$ cat src/rtl/regfile_sequencer_if.sv
// regfile_sequencer_if: instruction handshake plus regfile/datapath control bundle.
interface regfile_sequencer_if #(
  parameter int RN_W = 3,
  parameter int IW   = 16
);
  logic            s;
  logic [IW-1:0]   in_instr;
  logic            w;
  logic            err;
  logic [RN_W-1:0] readnum;
  logic [RN_W-1:0] writenum;
  logic            write;
  logic            loada;
  logic            loadb;
  logic            loadc;
  logic            loads;
  logic            asel;
  logic            bsel;
  logic [1:0]      vsel;
  logic [15:0]     sximm8;
  modport slave (
    input  s, in_instr,
    output w, err, readnum, writenum, write, loada, loadb, loadc, loads, asel, bsel, vsel, sximm8
  );
  modport master (
    output s, in_instr,
    input  w, err, readnum, writenum, write, loada, loadb, loadc, loads, asel, bsel, vsel, sximm8
  );
endinterface

$ cat src/rtl/regfile_sequencer.sv
// regfile_sequencer: Moore FSM sequencing regfile reads, ALU step and writeback per instruction.
module regfile_sequencer #(
  parameter int RN_W = 3,
  parameter int IW   = 16
) (
  input  logic              clk,
  input  logic              reset_n,
  regfile_sequencer_if.slave bus
);
  typedef enum logic [2:0] {
    S_IDLE, S_DECODE, S_RD_A, S_RD_B, S_EXEC, S_WR_C, S_WR_IMM, S_ERR
  } state_t;
  state_t        r_state, w_next;
  logic [IW-1:0] r_instr;
  logic [2:0]    w_opc;
  logic [1:0]    w_op;
  logic          w_movi, w_movr, w_alu, w_cmp, w_mvn;
  assign w_opc  = r_instr[15:13];
  assign w_op   = r_instr[12:11];
  assign w_movi = w_opc == 3'b110 && w_op == 2'b10;
  assign w_movr = w_opc == 3'b110 && w_op == 2'b00;
  assign w_alu  = w_opc == 3'b101;
  assign w_cmp  = w_alu && w_op == 2'b01;
  assign w_mvn  = w_alu && w_op == 2'b11;
  assign bus.sximm8 = {{(IW-8){r_instr[7]}}, r_instr[7:0]};
  always_ff @(posedge clk or negedge reset_n)
    if (!reset_n) begin
      r_state <= S_IDLE;
      r_instr <= '0;
    end else begin
      r_state <= w_next;
      if (r_state == S_IDLE && bus.s) r_instr <= bus.in_instr;
    end
  // outputs depend on state only; the latched instruction just supplies register numbers
  always_comb begin
    w_next       = r_state;
    bus.w        = 1'b0;
    bus.err      = 1'b0;
    bus.readnum  = '0;
    bus.writenum = '0;
    bus.write    = 1'b0;
    bus.loada    = 1'b0;
    bus.loadb    = 1'b0;
    bus.loadc    = 1'b0;
    bus.loads    = 1'b0;
    bus.asel     = 1'b0;
    bus.bsel     = 1'b0;
    bus.vsel     = 2'b00;
    case (r_state)
      S_IDLE: begin
        bus.w  = 1'b1;
        w_next = bus.s ? S_DECODE : S_IDLE;
      end
      S_DECODE: w_next = w_movi ? S_WR_IMM : (w_movr || w_mvn) ? S_RD_B : w_alu ? S_RD_A : S_ERR;
      S_RD_A: begin
        bus.readnum = r_instr[8 +: RN_W];
        bus.loada   = 1'b1;
        w_next      = S_RD_B;
      end
      S_RD_B: begin
        bus.readnum = r_instr[0 +: RN_W];
        bus.loadb   = 1'b1;
        w_next      = S_EXEC;
      end
      S_EXEC: begin
        bus.asel  = w_movr || w_mvn;
        bus.loads = w_cmp;
        bus.loadc = !w_cmp;
        w_next    = w_cmp ? S_IDLE : S_WR_C;
      end
      S_WR_C: begin
        bus.writenum = r_instr[5 +: RN_W];
        bus.write    = 1'b1;
        w_next       = S_IDLE;
      end
      S_WR_IMM: begin
        bus.writenum = r_instr[8 +: RN_W];
        bus.vsel     = 2'b10;
        bus.write    = 1'b1;
        w_next       = S_IDLE;
      end
      S_ERR: begin
        bus.err = 1'b1;
        w_next  = S_IDLE;
      end
      default: w_next = S_IDLE;
    endcase
  end
endmodule
$ cat src/flat_wrapper.sv
// flat-port wrapper written by rule: the top's interface ports become plain ports
module regfile_sequencer_flat 
#(
  parameter int RN_W = 3,
  parameter int IW   = 16
)
  (clk, reset_n, bus_s, bus_in_instr, bus_w, bus_err, bus_readnum, bus_writenum, bus_write, bus_loada, bus_loadb, bus_loadc, bus_loads, bus_asel, bus_bsel, bus_vsel, bus_sximm8);
  regfile_sequencer_if #(.RN_W(RN_W), .IW(IW)) bus_i ();
  input  logic clk;
  input  logic reset_n;
  input wire logic [$bits(bus_i.s)-1:0] bus_s;
  input wire logic [$bits(bus_i.in_instr)-1:0] bus_in_instr;
  output wire logic [$bits(bus_i.w)-1:0] bus_w;
  output wire logic [$bits(bus_i.err)-1:0] bus_err;
  output wire logic [$bits(bus_i.readnum)-1:0] bus_readnum;
  output wire logic [$bits(bus_i.writenum)-1:0] bus_writenum;
  output wire logic [$bits(bus_i.write)-1:0] bus_write;
  output wire logic [$bits(bus_i.loada)-1:0] bus_loada;
  output wire logic [$bits(bus_i.loadb)-1:0] bus_loadb;
  output wire logic [$bits(bus_i.loadc)-1:0] bus_loadc;
  output wire logic [$bits(bus_i.loads)-1:0] bus_loads;
  output wire logic [$bits(bus_i.asel)-1:0] bus_asel;
  output wire logic [$bits(bus_i.bsel)-1:0] bus_bsel;
  output wire logic [$bits(bus_i.vsel)-1:0] bus_vsel;
  output wire logic [$bits(bus_i.sximm8)-1:0] bus_sximm8;
  assign bus_i.s = bus_s;
  assign bus_i.in_instr = bus_in_instr;
  assign bus_w = bus_i.w;
  assign bus_err = bus_i.err;
  assign bus_readnum = bus_i.readnum;
  assign bus_writenum = bus_i.writenum;
  assign bus_write = bus_i.write;
  assign bus_loada = bus_i.loada;
  assign bus_loadb = bus_i.loadb;
  assign bus_loadc = bus_i.loadc;
  assign bus_loads = bus_i.loads;
  assign bus_asel = bus_i.asel;
  assign bus_bsel = bus_i.bsel;
  assign bus_vsel = bus_i.vsel;
  assign bus_sximm8 = bus_i.sximm8;
  regfile_sequencer #(.RN_W(RN_W), .IW(IW)) u_core (.clk(clk), .reset_n(reset_n), .bus(bus_i));
endmodule
$ cat config.mk
export PLATFORM = asap7
export DESIGN_NAME = regfile_sequencer_flat
export DESIGN_NICKNAME = d
export VERILOG_FILES = /design/src/rtl/regfile_sequencer_if.sv /design/src/rtl/regfile_sequencer.sv /design/src/flat_wrapper.sv
export SDC_FILE = /design/constraint.sdc
export NUM_CORES = 1
export LEC_CHECK = 0
export BUFFER_PORTS_ARGS = -buffer_cell BUFx2_ASAP7_75t_R
export CAP_MARGIN = 20
export CELL_PAD_IN_SITES_DETAIL_PLACEMENT = 0
export CELL_PAD_IN_SITES_GLOBAL_PLACEMENT = 1
export CORE_MARGIN = 1.2
export CORE_UTILIZATION = 41
export CORNER = BC
export DETAILED_ROUTE_END_ITERATION = 7
export HOLD_SLACK_MARGIN = 10.0
export PLACE_DENSITY = 0.84
export SLEW_MARGIN = 20
export SYNTH_ARGS = -nofsm -noshare
export SYNTH_HDL_FRONTEND = slang
export SYNTH_SLANG_ARGS = --single-unit
$ cat constraint.sdc
# times in ps, capacitances in fF
create_clock -name clk -period 285 [get_ports clk]
set_input_delay 28.5 -clock clk [delete_from_list [all_inputs] [get_ports clk]]
set_output_delay 28.5 -clock clk [all_outputs]
set_load 5 [all_outputs]
# Word level (Yosys, flattened, before mapping)
# Index checks and enable logic that the tools add are counted.
[totals]
inputBits = 19
register_bits = 19
output_inout_bits = 33
[op_classes]
eq_ne = 12
reduce_logical = 11
mux = 17
[op_table]
columns = ["op", "n"]
rows = [
  ["equality test 3 bit (second input constant)", 6],
  ["case mux 3 bit (6 select lines)", 1],
  ["two-way mux 3 bit", 4],
  ["case mux 3 bit (2 select lines)", 2],
  ["two-way mux 1 bit", 9],
  ["equality test 3 x 2 -> 1 bit (second input constant)", 2],
  ["logical AND 1 bit", 5],
  ["equality test 2 bit (second input constant)", 2],
  ["equality test 3 x 1 -> 1 bit (second input constant)", 1],
  ["zero test 3 bit", 1],
  ["OR reduction 3 bit", 1],
  ["equality test 2 x 1 -> 1 bit (second input constant)", 1],
  ["zero test 2 bit", 1],
  ["two-way mux 2 bit", 1],
  ["OR reduction 2 bit", 1],
  ["zero test 1 bit", 1],
  ["logical OR 1 bit", 1],
]

# Logic depth before layout (Yosys ltp)
# Gate-level depths: netlist of the first run.
[depth]
depth_word = 6
mapped_depth = 5
ltp_nobuf = 4

# Worst setup path after synthesis of the first run
# OpenSTA, ideal clock, no wires.
[synth_timing]
kind = "register -> output"
startpoint = "register u_core.r_state[2]"
endpoint = "output port bus_loads"
n_path_buf = 0
path_stages_with_launch = 4
arrival_time_ps = 132.1
slack_ps = 124.4
cell_sequence = "DFFASRHQNx1 INVx2 AND3x1 AND4x1"
[synth_via]
elab_chain_len = 2
[synth_lines]
columns = ["item", "line_no", "text"]
rows = [
  ["start: declaration", "regfile_sequencer.sv:13", "state_t r_state, w_next;"],
  ["start signal: assignment", "regfile_sequencer.sv:31", "r_state <= w_next;"],
  ["equality test 3 bit", "regfile_sequencer.sv:49", "case (r_state)"],
  ["two-way mux 1 bit", "regfile_sequencer.sv:49", ""],
  ["end: declaration", "flat_wrapper.sv:21", "output wire logic [$bits(bus_i.loads)-1:0] bus_loads;"],
]
# Every way passes these cells.

# Final worst setup path of the first run
[layout_timing]
startpoint = "register u_core.r_state[1]"
endpoint = "output port bus_writenum[1]"
[layout_via]
elab_chain_len = 2
elab_cells_between_ends = 3
classes_between = "eq/ne (2); mux (1)"
[layout_lines]
columns = ["item", "line_no", "text"]
rows = [
  ["equality test 3 bit", "regfile_sequencer.sv:49", ""],
  ["case mux 3 bit (2 select lines) (*)", "regfile_sequencer.sv:49", ""],
  ["end: declaration", "flat_wrapper.sv:16", "output wire logic [$bits(bus_i.writenum)-1:0] bus_writenum;"],
]
# Every way passes the cells marked *; elsewhere a longest branch is shown, timed or not.

==> results of run 1 <==
-- final cells by class --
class | instances | area, µm²
fill | 255 | 18.3
clock buffer | 4 | 0.292
tap | 46 | 1.34
tie | 21 | 0.919
multi-input combinational | 71 | 7.29
inverter | 19 | 0.933
sequential | 19 | 7.20
timing repair buffer | 54 | 3.94
-- power groups by stage --
stage	Clock (mW)	Combinational, mW	Sequential (mW)
after floorplan	0	0.428	0.219
after global placement	0	0.439	0.236
after detailed placement	0	0.441	0.237
after CTS	0.0496	0.443	0.233
after global routing	0.0527	0.460	0.238
final	0.0490	0.440	0.234
-- registers in the layout, summed over array words and instances (netlist names) --
register	count
u_core.r_state	3
u_core.r_instr	16
-- per-layer routing --
layer  track usage  part of all wire  up-vias
M4          0.0349              0.13       25
M1               -                 -      512
M6               0                 0        0
M5          0.0239             0.057        0
M7               0                 0        -
M2           0.118              0.38      687
M3          0.0980              0.43       94
-- worst max-delay path, delay by kind of cell, from the launching register on --
| kind | cells | cell delay (ps) |
|---|---|---|
| DFF | 1 | 63 |
| and+or+nand+nor | 2 | 43 |
| buffers and inverters | 2 | 37 |
| AOI/OAI and AO/OA | 1 | 13 |
-- how the worst max path moves through the flow --
| stage | from | endpoint | cells after the start |
|---|---|---|---|
| 6_report | u_core.r_state[1] | bus_writenum[1] | 5 |
| 5_1_grt | u_core.r_state[1] | bus_writenum[0] | 5 |
| 4_1_cts | u_core.r_state[2] | bus_readnum[1] | 4 |
| 3_5_place_dp | u_core.r_state[2] | bus_readnum[1] | 4 |
| 3_3_place_gp | u_core.r_state[1] | bus_writenum[0] | 5 |
| 2_1_floorplan | u_core.r_state[2] | bus_loads | 3 |
-- cells in the final DEF, fill, tap and decap left out, drive strengths merged --
cell       count
BUF           58
DFFASRHQN     19
TIEHI         19
AND3          19
INV           19
AO21          14
OAI22          6
OR3            6
NAND2          5
NOR2           4
AND2           4
OA21           3
OR2            3
OA211          2
OR4            2
TIELO          2
AOI21          1
AO32           1
AND4           1
-- cell families (layout without fill, tap and decap cells) --
| kind of cell | after synthesis | in the layout | synth area share |
|---|---|---|---|
| simple gates | 44 | 44 | 0.241 |
| compound gates | 27 | 27 | 0.173 |
| buf+inv | 42 | 77 | 0.171 |
| flops | 19 | 19 | 0.409 |
| other cells | 2 | 21 | 0.00497 |
-- stage by stage --
step	setup WS, ps	hold WS (ps)
after CTS	66.1	11.3
after global routing	57.2	13.7
after floorplan	124	11.6
after detailed placement	106	37.5
after global placement	106	37.5
final	66.1	14.0
==> impl_metrics.sql, run 1 <==
INSERT INTO impl_metrics (metric_group, metric, value, unit) VALUES
('status', 'run_status', 'finished clean', ''),
('placed_design', 'dpl.cell_count', '225', ''),
('sta', 'fin_crit', '219', 'ps'),
('sta', 'clock.fmax', '4570', 'MHz'),
('power', 'power.sequential.fraction', '0.323', ''),
('finish', 'antennaDiodeCount', '0', ''),
('setup_path', 'critical_path_arrival', '190', 'ps'),
('die', 'die_height', '8.95', 'µm'),
('power', 'power.switching', '347', 'µW'),
('grt', 'gr-total-overflow', '0', ''),
('sta', 'hold_viol', '0', ''),
('drt', 'm4_length', '44', 'µm'),
('drt', 'wl_m2', '135', 'µm'),
('die', 'die_w', '8.95', 'µm'),
('clocking', 'clk_transition_reported_paths', '23', 'ps'),
('drt', 'avgRoutedWirePerCell', '1.50', 'µm'),
('die', 'fp.coreArea', '40.2', 'µm²'),
('placed_design', 'post_dp_cell_area', '21.3', 'µm²'),
('setup_path', 'rr_endpoint', 'u_core.r_instr[0]', ''),
('job', 'drv_cap', '0', ''),
('drt', 'dr.pass1.iters', '2', ''),
('synthesis', 'flip_flop_and_latch_count_after_synthesis', '19', ''),
('finish', 'post_layout_nonfiller_instances', '234', ''),
('sta', 'timing_max_transition_violations_final', '0', ''),
('synthesis', 'synthDistinctLibCells', '29', ''),
('sta', 'relSlewSlack', '0.804', ''),
('sta', 'slew_at_the_pin_closest_to_its_max_slew_limit', '62.7', 'ps'),
('min_path', 'hold_end', 'u_core.r_instr[4]', ''),
('setup_path', 'worst-setup-path-type', 'reg2out', ''),
('setup_path', 'reg2reg_from', 'u_core.r_state[0]', ''),
('placed_design', 'finalWeightedCongestion', '0.492', ''),
('synthesis', 'synth-async-reset-ratio', '1.00', ''),
('finish', 'finalCoreUtilization', '0.545', ''),
('drt', 'postRouteAntennaNets', '0', ''),
('die', 'io_pins', '52', ''),
('synthesis', 'ys_dominant_reg_cell', 'DFFASRHQNx1_ASAP7_75t_R', ''),
('synthesis', 'synth.top_cell.area_share', '0.409', ''),
('clocking', 'clkSinkCount', '19', ''),
('synthesis', 'syn_area_per_cell', '0.131', 'µm²'),
('power', 'finalPower', '723', 'µW'),
('clocking', 'cts-htree-levels', '1', ''),
('clocking', 'clk_latency', '33', 'ps'),
('drt', 'wl_m3', '152', 'µm'),
('setup_path', 'crit_path_max_fanout', '8', ''),
('placed_design', 'placement.io_buffers', '49', ''),
('finish', 'layout-drive-gt1-share', '0.495', ''),
('die', 'die-area', '80.1', 'µm²'),
('power', 'net_sw_frac', '0.481', ''),
('synthesis', 'yosysWarnings', '1', ''),
('synthesis', 'synth_commonest_cells', 'BUFx2_ASAP7_75t_R (19), DFFASRHQNx1_ASAP7_75t_R (19), AND3x1_ASAP7_75t_R (18), INVx1_ASAP7_75t_R (14), AO21x2_ASAP7_75t_R (12)', ''),
('drt', 'avgViaCountPerCell', '5.63', ''),
('synthesis', 'netlist_instances', '134', ''),
('sta', 'report.final.setup_viol', '0', ''),
('die', 'initial_utilization', '0.437', ''),
('power', 'power.density', '33000', 'mW/mm²'),
('power', 'power_frac_comb', '0.609', ''),
('min_path', 'hold_path.startpoint', 'bus_in_instr[4]', ''),
('clocking', 'post_cts_setup_repair_buffer_count', '0', ''),
('setup_path', 'ff2ff_path_depth', '4', ''),
('clocking', 'cts_root_buffer', 'BUFx2_ASAP7_75t_R', ''),
('setup_path', 'worst_setup_path_end_kind', 'output pin', ''),
('min_path', 'hold-path-cell-count', '3', ''),
('grt', 'grt_pass1_vias', '1274', ''),
('grt', 'first_pass_grt_wire_length', '564', 'µm'),
('sta', 'clock_skew', '1.97', 'ps'),
('synthesis', 'synth.cell_area', '17.6', 'µm²'),
('setup_path', 'slowest_delay', '63', 'ps'),
('die', 'placementRows', '23', ''),
('drt', 'totalWireLength', '352', 'µm'),
('synthesis', 'yosysSeqAreaShare', '0.409', ''),
('clocking', 'cts_resized', '0', '');
Note: power is estimated with default switching activity, not from simulation.
==> run 2, diff against run 1 <==
--- a/config.mk
+++ b/config.mk
@@ -10,11 +10,11 @@
 export CELL_PAD_IN_SITES_DETAIL_PLACEMENT = 0
 export CELL_PAD_IN_SITES_GLOBAL_PLACEMENT = 1
 export CORE_MARGIN = 1.2
-export CORE_UTILIZATION = 41
+export CORE_UTILIZATION = 34
 export CORNER = BC
 export DETAILED_ROUTE_END_ITERATION = 7
 export HOLD_SLACK_MARGIN = 10.0
-export PLACE_DENSITY = 0.84
+export PLACE_DENSITY = 0.75
 export SLEW_MARGIN = 20
 export SYNTH_ARGS = -nofsm -noshare
 export SYNTH_HDL_FRONTEND = slang
==> constraint.sdc (replaced) <==
# times in ps, capacitances in fF
create_clock -name clk -period 190 [get_ports clk]
set_input_delay 19 -clock clk [delete_from_list [all_inputs] [get_ports clk]]
set_output_delay 19 -clock clk [all_outputs]
set_load 5 [all_outputs]
==> run 2 against run 1 <==
  * The flow now finishes with violations (setup timing)
  * Register-to-register slack got worse by 96 ps
  * Clock skew down 0.24 ps
  * Non-clock buffer count grew 23
  * Final area up 9.6%
  * Die area is 15% higher
  * Hold slack got worse by 2.2 ps
  * Largest cell class unchanged
==> impl_metrics.sql, run 2 (synthesis results as in run 1) <==
INSERT INTO impl_metrics (metric_group, metric, value, unit) VALUES
('power', 'max-vdd-ir-drop', '7.02', 'mV'),
('setup_path', 'ff2ff_path_depth', '6', ''),
('finish', 'layout-drive-gt1-share', '0.555', ''),
('clocking', 'clk_latency', '33', 'ps'),
('drt', 'postRouteAntennaNets', '0', ''),
('drt', 'totalWireLength', '383', 'µm'),
('setup_path', 'reg2reg_from', 'u_core.r_state[1]', ''),
('die', 'fp.coreArea', '50.0', 'µm²'),
('die', 'placementRows', '26', ''),
('sta', 'relSlewSlack', '0.801', ''),
('finish', 'final.fill_count', '287', ''),
('sta', 'grt_setup_unrepaired', 'yes', ''),
('finish', 'reg_top3', 'u_core.r_instr (16), u_core.r_state (3)', ''),
('setup_path', 'worst-setup-path-type', 'reg2out', ''),
('clocking', 'clkSinkCount', '19', ''),
('status', 'run_status', 'complete, but fails checks', ''),
('die', 'die-area', '92.0', 'µm²'),
('sta', 'timing.setup.tns', '-2.38', 'ps'),
('setup_path', 'worst_setup_path_end_kind', 'output pin', ''),
('sta', 'timing.final.crit_share', '1.01', ''),
('finish', 'design.final.nets', '231', ''),
('clocking', 'cts_root_buffer', 'BUFx2_ASAP7_75t_R', ''),
('sta', 'clock_skew', '1.74', 'ps'),
('power', 'power.static_leakage', '12.2', 'nW'),
('drt', 'routed.top_layer', 'M5', ''),
('setup_path', 'crit_path_max_fanout', '6', ''),
('finish', 'regMostFlops', 'u_core.r_instr', ''),
('drt', 'first_iter_violations', '32', ''),
('sta', 'clock.fmax', '5230', 'MHz'),
('drt', 'wl_m2', '141', 'µm'),
('placed_design', 'post_dp_cell_area', '21.4', 'µm²'),
('grt', 'grt_pass1_vias', '1403', ''),
('grt', 'grt_max_degree', '20', ''),
('finish', 'flow.area_growth_from_synthesis', '36.5', '%'),
('sta', 'hold_viol', '0', ''),
('die', 'die_w', '9.59', 'µm'),
('drt', 'wl_m3', '180', 'µm'),
('sta', 'report.final.setup_viol', '3', ''),
('sta', 'holdWs', '11.9', 'ps'),
('finish', 'post_layout_nonfiller_instances', '263', ''),
('finish', 'final_area', '24.0', 'µm²'),
('setup_path', 'regToRegSetupSlack', '6', 'ps'),
('finish', 'largest_register_ffs', '16', ''),
('grt', 'gr-total-overflow', '0', ''),
('grt', 'first_pass_grt_wire_length', '614', 'µm'),
('drt', 'avgRoutedWirePerCell', '1.46', 'µm'),
('clocking', 'cts_buffers', '3', ''),
('sta', 'slew_at_the_pin_closest_to_its_max_slew_limit', '63.8', 'ps'),
('clocking', 'cts-htree-levels', '1', ''),
('clocking', 'clock_tree_from_tritoncts', 'built', ''),
('placed_design', 'finalWeightedCongestion', '0.499', ''),
('sta', 'fin_crit', '191', 'ps'),
('drt', 'dr.pass1.iters', '3', ''),
('power', 'power.density', '47600', 'mW/mm²'),
('die', 'io_pins', '52', ''),
('sta', 'layout_setup_ws', '-1.09', 'ps'),
('finish', 'final_common_cell', 'BUFx2_ASAP7_75t_R', ''),
('drt', 'm4_length', '41', 'µm'),
('sta', 'timing_max_transition_violations_final', '0', ''),
('setup_path', 'worstPathRequired', '171', 'ps'),
('clocking', 'cts_buffer_depth', '2', ''),
('finish', 'antennaDiodeCount', '0', ''),
('setup_path', 'rr_endpoint', 'u_core.r_instr[0]', ''),
('die', 'die_height', '9.59', 'µm'),
('job', 'drv_cap', '0', ''),
('placed_design', 'dp_hpwl', '303', 'µm'),
('drt', 'avgViaCountPerCell', '5.40', ''),
('min_path', 'hold_path_class', 'in2async', ''),
('placed_design', 'dpl.cell_count', '231', ''),
('die', 'initial_utilization', '0.352', ''),
('status', 'failed_checks', 'setup timing', ''),
('setup_path', 'crit_path_launch_type', 'flip-flop', ''),
('clocking', 'clk_transition_reported_paths', '23', 'ps'),
('grt', 'grt.total_usage', '0.0523', ''),
('finish', 'most-common-layout-cells', 'BUFx2_ASAP7_75t_R (66), DFFASRHQNx1_ASAP7_75t_R (19), TIEHIx1_ASAP7_75t_R (19), AND3x1_ASAP7_75t_R (17)', ''),
('drt', 'vias', '1420', ''),
('setup_path', 'critical_path_arrival', '172', 'ps'),
('placed_design', 'placement.io_buffers', '49', ''),
('drt', 'drcViolationCount', '0', ''),
('setup_path', 'worst_setup_path_startpoint', 'u_core.r_state[1]', '');
run 2: changes by cell type in the layout (fill, tap and decap cells not counted):
cell / delta
AND3x1_ASAP7_75t_R: -1
AND3x2_ASAP7_75t_R: +1
BUFx4f_ASAP7_75t_R: +1
BUFx3_ASAP7_75t_R: +14
BUFx2_ASAP7_75t_R: +8
run 2: power breakdown:
part	total, mW	switching (mW)	internal [mW]
Clock	0.0736	0.0455	0.0282
Sequential	0.325	0.0710	0.254
Combinational	0.745	0.417	0.328
run 2: worst max-delay path by stage:
stage                                   end  slack, ps  depth (start not counted)
after floorplan                   bus_loads         39                          3
after global placement    u_core.r_instr[2]         14                          4
after detailed placement  u_core.r_instr[0]         10                          4
after CTS                    bus_readnum[1]       -0.7                          4
after global routing         bus_readnum[1]         -7                          4
final                        bus_readnum[1]         -1                          4
run 2: worst max-delay path: stages (launching register included):
cell and delay (ps):
DFFASRHQNx1_ASAP7_75t_R 48, BUFx3_ASAP7_75t_R 21, OR3x4_ASAP7_75t_R 38, OAI22x1_ASAP7_75t_R 12, BUFx3_ASAP7_75t_R 19
run 2: timing repair:
action / CTS / global route
resized for setup: 3 / 7
setup endpoints to repair: 12 / 13
setup buffers: 7 / 0
hold buffers: 21 / 0
hold endpoints to repair: 35 / 0
run 2: metal layers:
layer | vias to the layer above | GRT usage
M1 | 558 | -
M2 | 755 | 0.103
M4 | 24 | 0.0245
M3 | 83 | 0.106
M7 | - | 0
M5 | 0 | 0.0227
M6 | 0 | 0
run 2: through the flow:
step	utilization	power, mW	setup slack, ps
CTS	0.478	1.14	-0.710
floorplan	-	0.971	38.9
global route	0.480	1.19	-6.87
detailed placement	0.428	1.02	10.5
finish	0.480	1.14	-1.09
global placement	0.428	1.01	13.8
run 2: layout make-up:
cell class,count,area [µm²],share of cell area
multi-input combinational,71,7.30,0.304
inverter,19,0.933,0.0388
timing repair buffer,77,5.86,0.244
clock buffer,4,0.292,0.0121
sequential,19,7.20,0.300
tap,52,1.52,0.0631
tie,21,0.919,0.0382
==> run 3, diff against run 2 <==
==> constraint.sdc (replaced) <==
# times in ps, capacitances in fF
create_clock -name clk -period 190 [get_ports clk]
set_input_delay 19 -clock clk [delete_from_list [all_inputs] [get_ports clk]]
set_output_delay 19 -clock clk [all_outputs]
set_load 0.5 [all_outputs]
==> run 3 against run 2 <==
  * Sequential power grew 1%
  * Non-clock buffer count decreased by 2
  * Critical endpoint is now bus_readnum[0]
  * Global-route usage shrank 0.086 points
  * The run now ends clean
==> impl_metrics.sql, run 3 (synthesis results as in run 1) <==
INSERT INTO impl_metrics (metric_group, metric, value, unit) VALUES
('status', 'run_status', 'finished clean', ''),
('setup_path', 'crit_path_launch_type', 'flip-flop', ''),
('sta', 'relSlewSlack', '0.809', ''),
('die', 'placementRows', '26', ''),
('finish', 'final_common_cell', 'BUFx2_ASAP7_75t_R', ''),
('grt', 'grt.total_usage', '0.0515', ''),
('grt', 'fraction_of_m3_tracks_used_by_global_routing', '0.100', ''),
('power', 'max-vdd-ir-drop', '5.92', 'mV'),
('grt', 'grt_max_degree', '20', ''),
('power', 'power.share.clock', '0.076', ''),
('setup_path', 'critical_path_arrival', '168', 'ps'),
('finish', 'largest_register_ffs', '16', ''),
('grt', 'grt.m4_usage', '0.0259', ''),
('grt', 'gr-total-overflow', '0', ''),
('finish', 'layout-drive-gt1-share', '0.545', ''),
('clocking', 'cts_buffer_depth', '2', ''),
('setup_path', 'worst-setup-path-type', 'reg2out', ''),
('sta', 'holdWs', '13.1', 'ps'),
('setup_path', 'ff2ff_path_depth', '5', ''),
('finish', 'design.final.nets', '229', ''),
('power', 'p_int', '598', 'µW'),
('drt', 'vias', '1369', ''),
('placed_design', 'finalWeightedCongestion', '0.500', ''),
('sta', 'clock.fmax', '5340', 'MHz'),
('power', 'power.static_leakage', '12.0', 'nW'),
('setup_path', 'worst_setup_path_end_kind', 'output pin', ''),
('sta', 'hold_viol', '0', ''),
('sta', 'fin_crit', '187', 'ps'),
('sta', 'grt_setup_unrepaired', 'yes', ''),
('drt', 'drcViolationCount', '0', ''),
('finish', 'flow.area_growth_from_synthesis', '35.5', '%'),
('power', 'net_sw_frac', '0.384', ''),
('placed_design', 'dpl.cell_count', '232', ''),
('sta', 'timing.final.crit_share', '0.986', ''),
('finish', 'reg_top3', 'u_core.r_instr (16), u_core.r_state (3)', ''),
('finish', 'regMostFlops', 'u_core.r_instr', ''),
('drt', 'totalWireLength', '380', 'µm'),
('min_path', 'hold_path_class', 'in2async', ''),
('die', 'die_height', '9.59', 'µm'),
('grt', 'top_usage_layer', 'M2', ''),
('placed_design', 'dp_hpwl', '306', 'µm'),
('clocking', 'clock_tree_from_tritoncts', 'built', ''),
('clocking', 'cts_buffers', '3', ''),
('clocking', 'clkSinkCount', '19', ''),
('finish', 'final_area', '23.9', 'µm²'),
('drt', 'avgRoutedWirePerCell', '1.46', 'µm'),
('sta', 'layout_setup_ws', '2.66', 'ps'),
('power', 'power.switching', '373', 'µW'),
('die', 'initial_utilization', '0.352', ''),
('clocking', 'cts_root_buffer', 'BUFx2_ASAP7_75t_R', ''),
('grt', 'first_pass_grt_wire_length', '601', 'µm'),
('grt', 'm2_usage', '0.103', ''),
('clocking', 'clk_latency', '33', 'ps'),
('die', 'die_w', '9.59', 'µm'),
('power', 'finalPower', '971', 'µW'),
('setup_path', 'crit_path_max_fanout', '7', ''),
('drt', 'first_iter_violations', '19', ''),
('drt', 'avgViaCountPerCell', '5.25', ''),
('drt', 'postRouteAntennaNets', '0', ''),
('grt', 'grt_pass1_vias', '1339', ''),
('sta', 'report.final.setup_viol', '0', ''),
('placed_design', 'post_dp_cell_area', '21.5', 'µm²'),
('placed_design', 'placement.io_buffers', '49', ''),
('clocking', 'cts-htree-levels', '1', ''),
('drt', 'dr.pass1.iters', '2', ''),
('power', 'power.sequential.fraction', '0.339', ''),
('job', 'drv_cap', '0', ''),
('finish', 'most-common-layout-cells', 'BUFx2_ASAP7_75t_R (71), DFFASRHQNx1_ASAP7_75t_R (19), TIEHIx1_ASAP7_75t_R (19), AND3x1_ASAP7_75t_R (18), INVx1_ASAP7_75t_R (14)', ''),
('clocking', 'clk_transition_reported_paths', '23', 'ps'),
('sta', 'timing.setup.tns', '0', 'ps'),
('placed_design', 'place_worst_setup_slack', '20.2', 'ps'),
('finish', 'finalCoreUtilization', '0.477', ''),
('die', 'fp.coreArea', '50.0', 'µm²'),
('die', 'io_pins', '52', ''),
('sta', 'slew_at_the_pin_closest_to_its_max_slew_limit', '61.3', 'ps'),
('power', 'power_frac_comb', '0.585', ''),
('sta', 'timing_max_transition_violations_final', '0', ''),
('finish', 'post_layout_nonfiller_instances', '261', ''),
('die', 'die-area', '92.0', 'µm²'),
('setup_path', 'worstPathRequired', '171', 'ps'),
('power', 'power.density', '40700', 'mW/mm²'),
('sta', 'clock_skew', '2.07', 'ps'),
('finish', 'antennaDiodeCount', '0', '');
==> run 3: cell count changes in the layout (fill, tap and decap cells not counted), sizes merged <==
cell | previous run | this run
BUF | 81 | 79
==> run 3: worst paths after layout <==
| kind | startpoint | to | slack (ps) |
|---|---|---|---|
| worst max register to register | u_core.r_state[2] | u_core.r_instr[2] | 18 |
| worst min register to register | u_core.r_instr[3] | u_core.r_instr[3] | 49 |
| worst max-delay path | u_core.r_state[0] | bus_readnum[0] | 3 |
| min in group clk | bus_in_instr[4] | u_core.r_instr[4] | 16 |
| max in group asynchronous | reset_n | u_core.r_instr[0] | 163 |
| worst min-delay path | reset_n | u_core.r_state[0] | 13 |
==> run 3: power groups by stage <==
stage                     Combinational, mW  Sequential, mW  Clock (mW)
after floorplan                       0.479           0.329           0
after global placement                0.511           0.344           0
after detailed placement              0.514           0.347           0
after CTS                             0.559           0.329      0.0754
after global routing                  0.597           0.334      0.0791
final                                 0.568           0.329      0.0736
==> run 3: routing by layer <==
| metal | part of all wire | wire length, µm |
|---|---|---|
| M2 | 0.36 | 136 |
| M3 | 0.46 | 176 |
| M4 | 0.12 | 45 |
| M5 | 0.058 | 22 |
| M6 | 0 | 0 |
| M7 | 0 | 0 |
==> run 3: worst max-delay path: stages, from the launching register on <==
cell                     delay (ps)
DFFASRHQNx1_ASAP7_75t_R          49
BUFx6f_ASAP7_75t_R               20
OR3x4_ASAP7_75t_R                38
OAI22x1_ASAP7_75t_R              13
BUFx3_ASAP7_75t_R                15
==> run 3: final cells by class <==
| class | instances | area [µm²] |
|---|---|---|
| inverter | 19 | 0.933 |
| tap | 52 | 1.52 |
| timing repair buffer | 75 | 5.70 |
| tie | 21 | 0.919 |
| fill | 288 | 26.2 |
| clock buffer | 4 | 0.292 |
| multi-input combinational | 71 | 7.29 |
| sequential | 19 | 7.20 |
==> run 3: repair_timing <==
item	CTS	global route
hold buffers	21	0
hold endpoints to repair	35	0
resized for setup	0	4
setup buffers	3	1
pin swaps	0	1
endpoints found under the setup margin	11	7
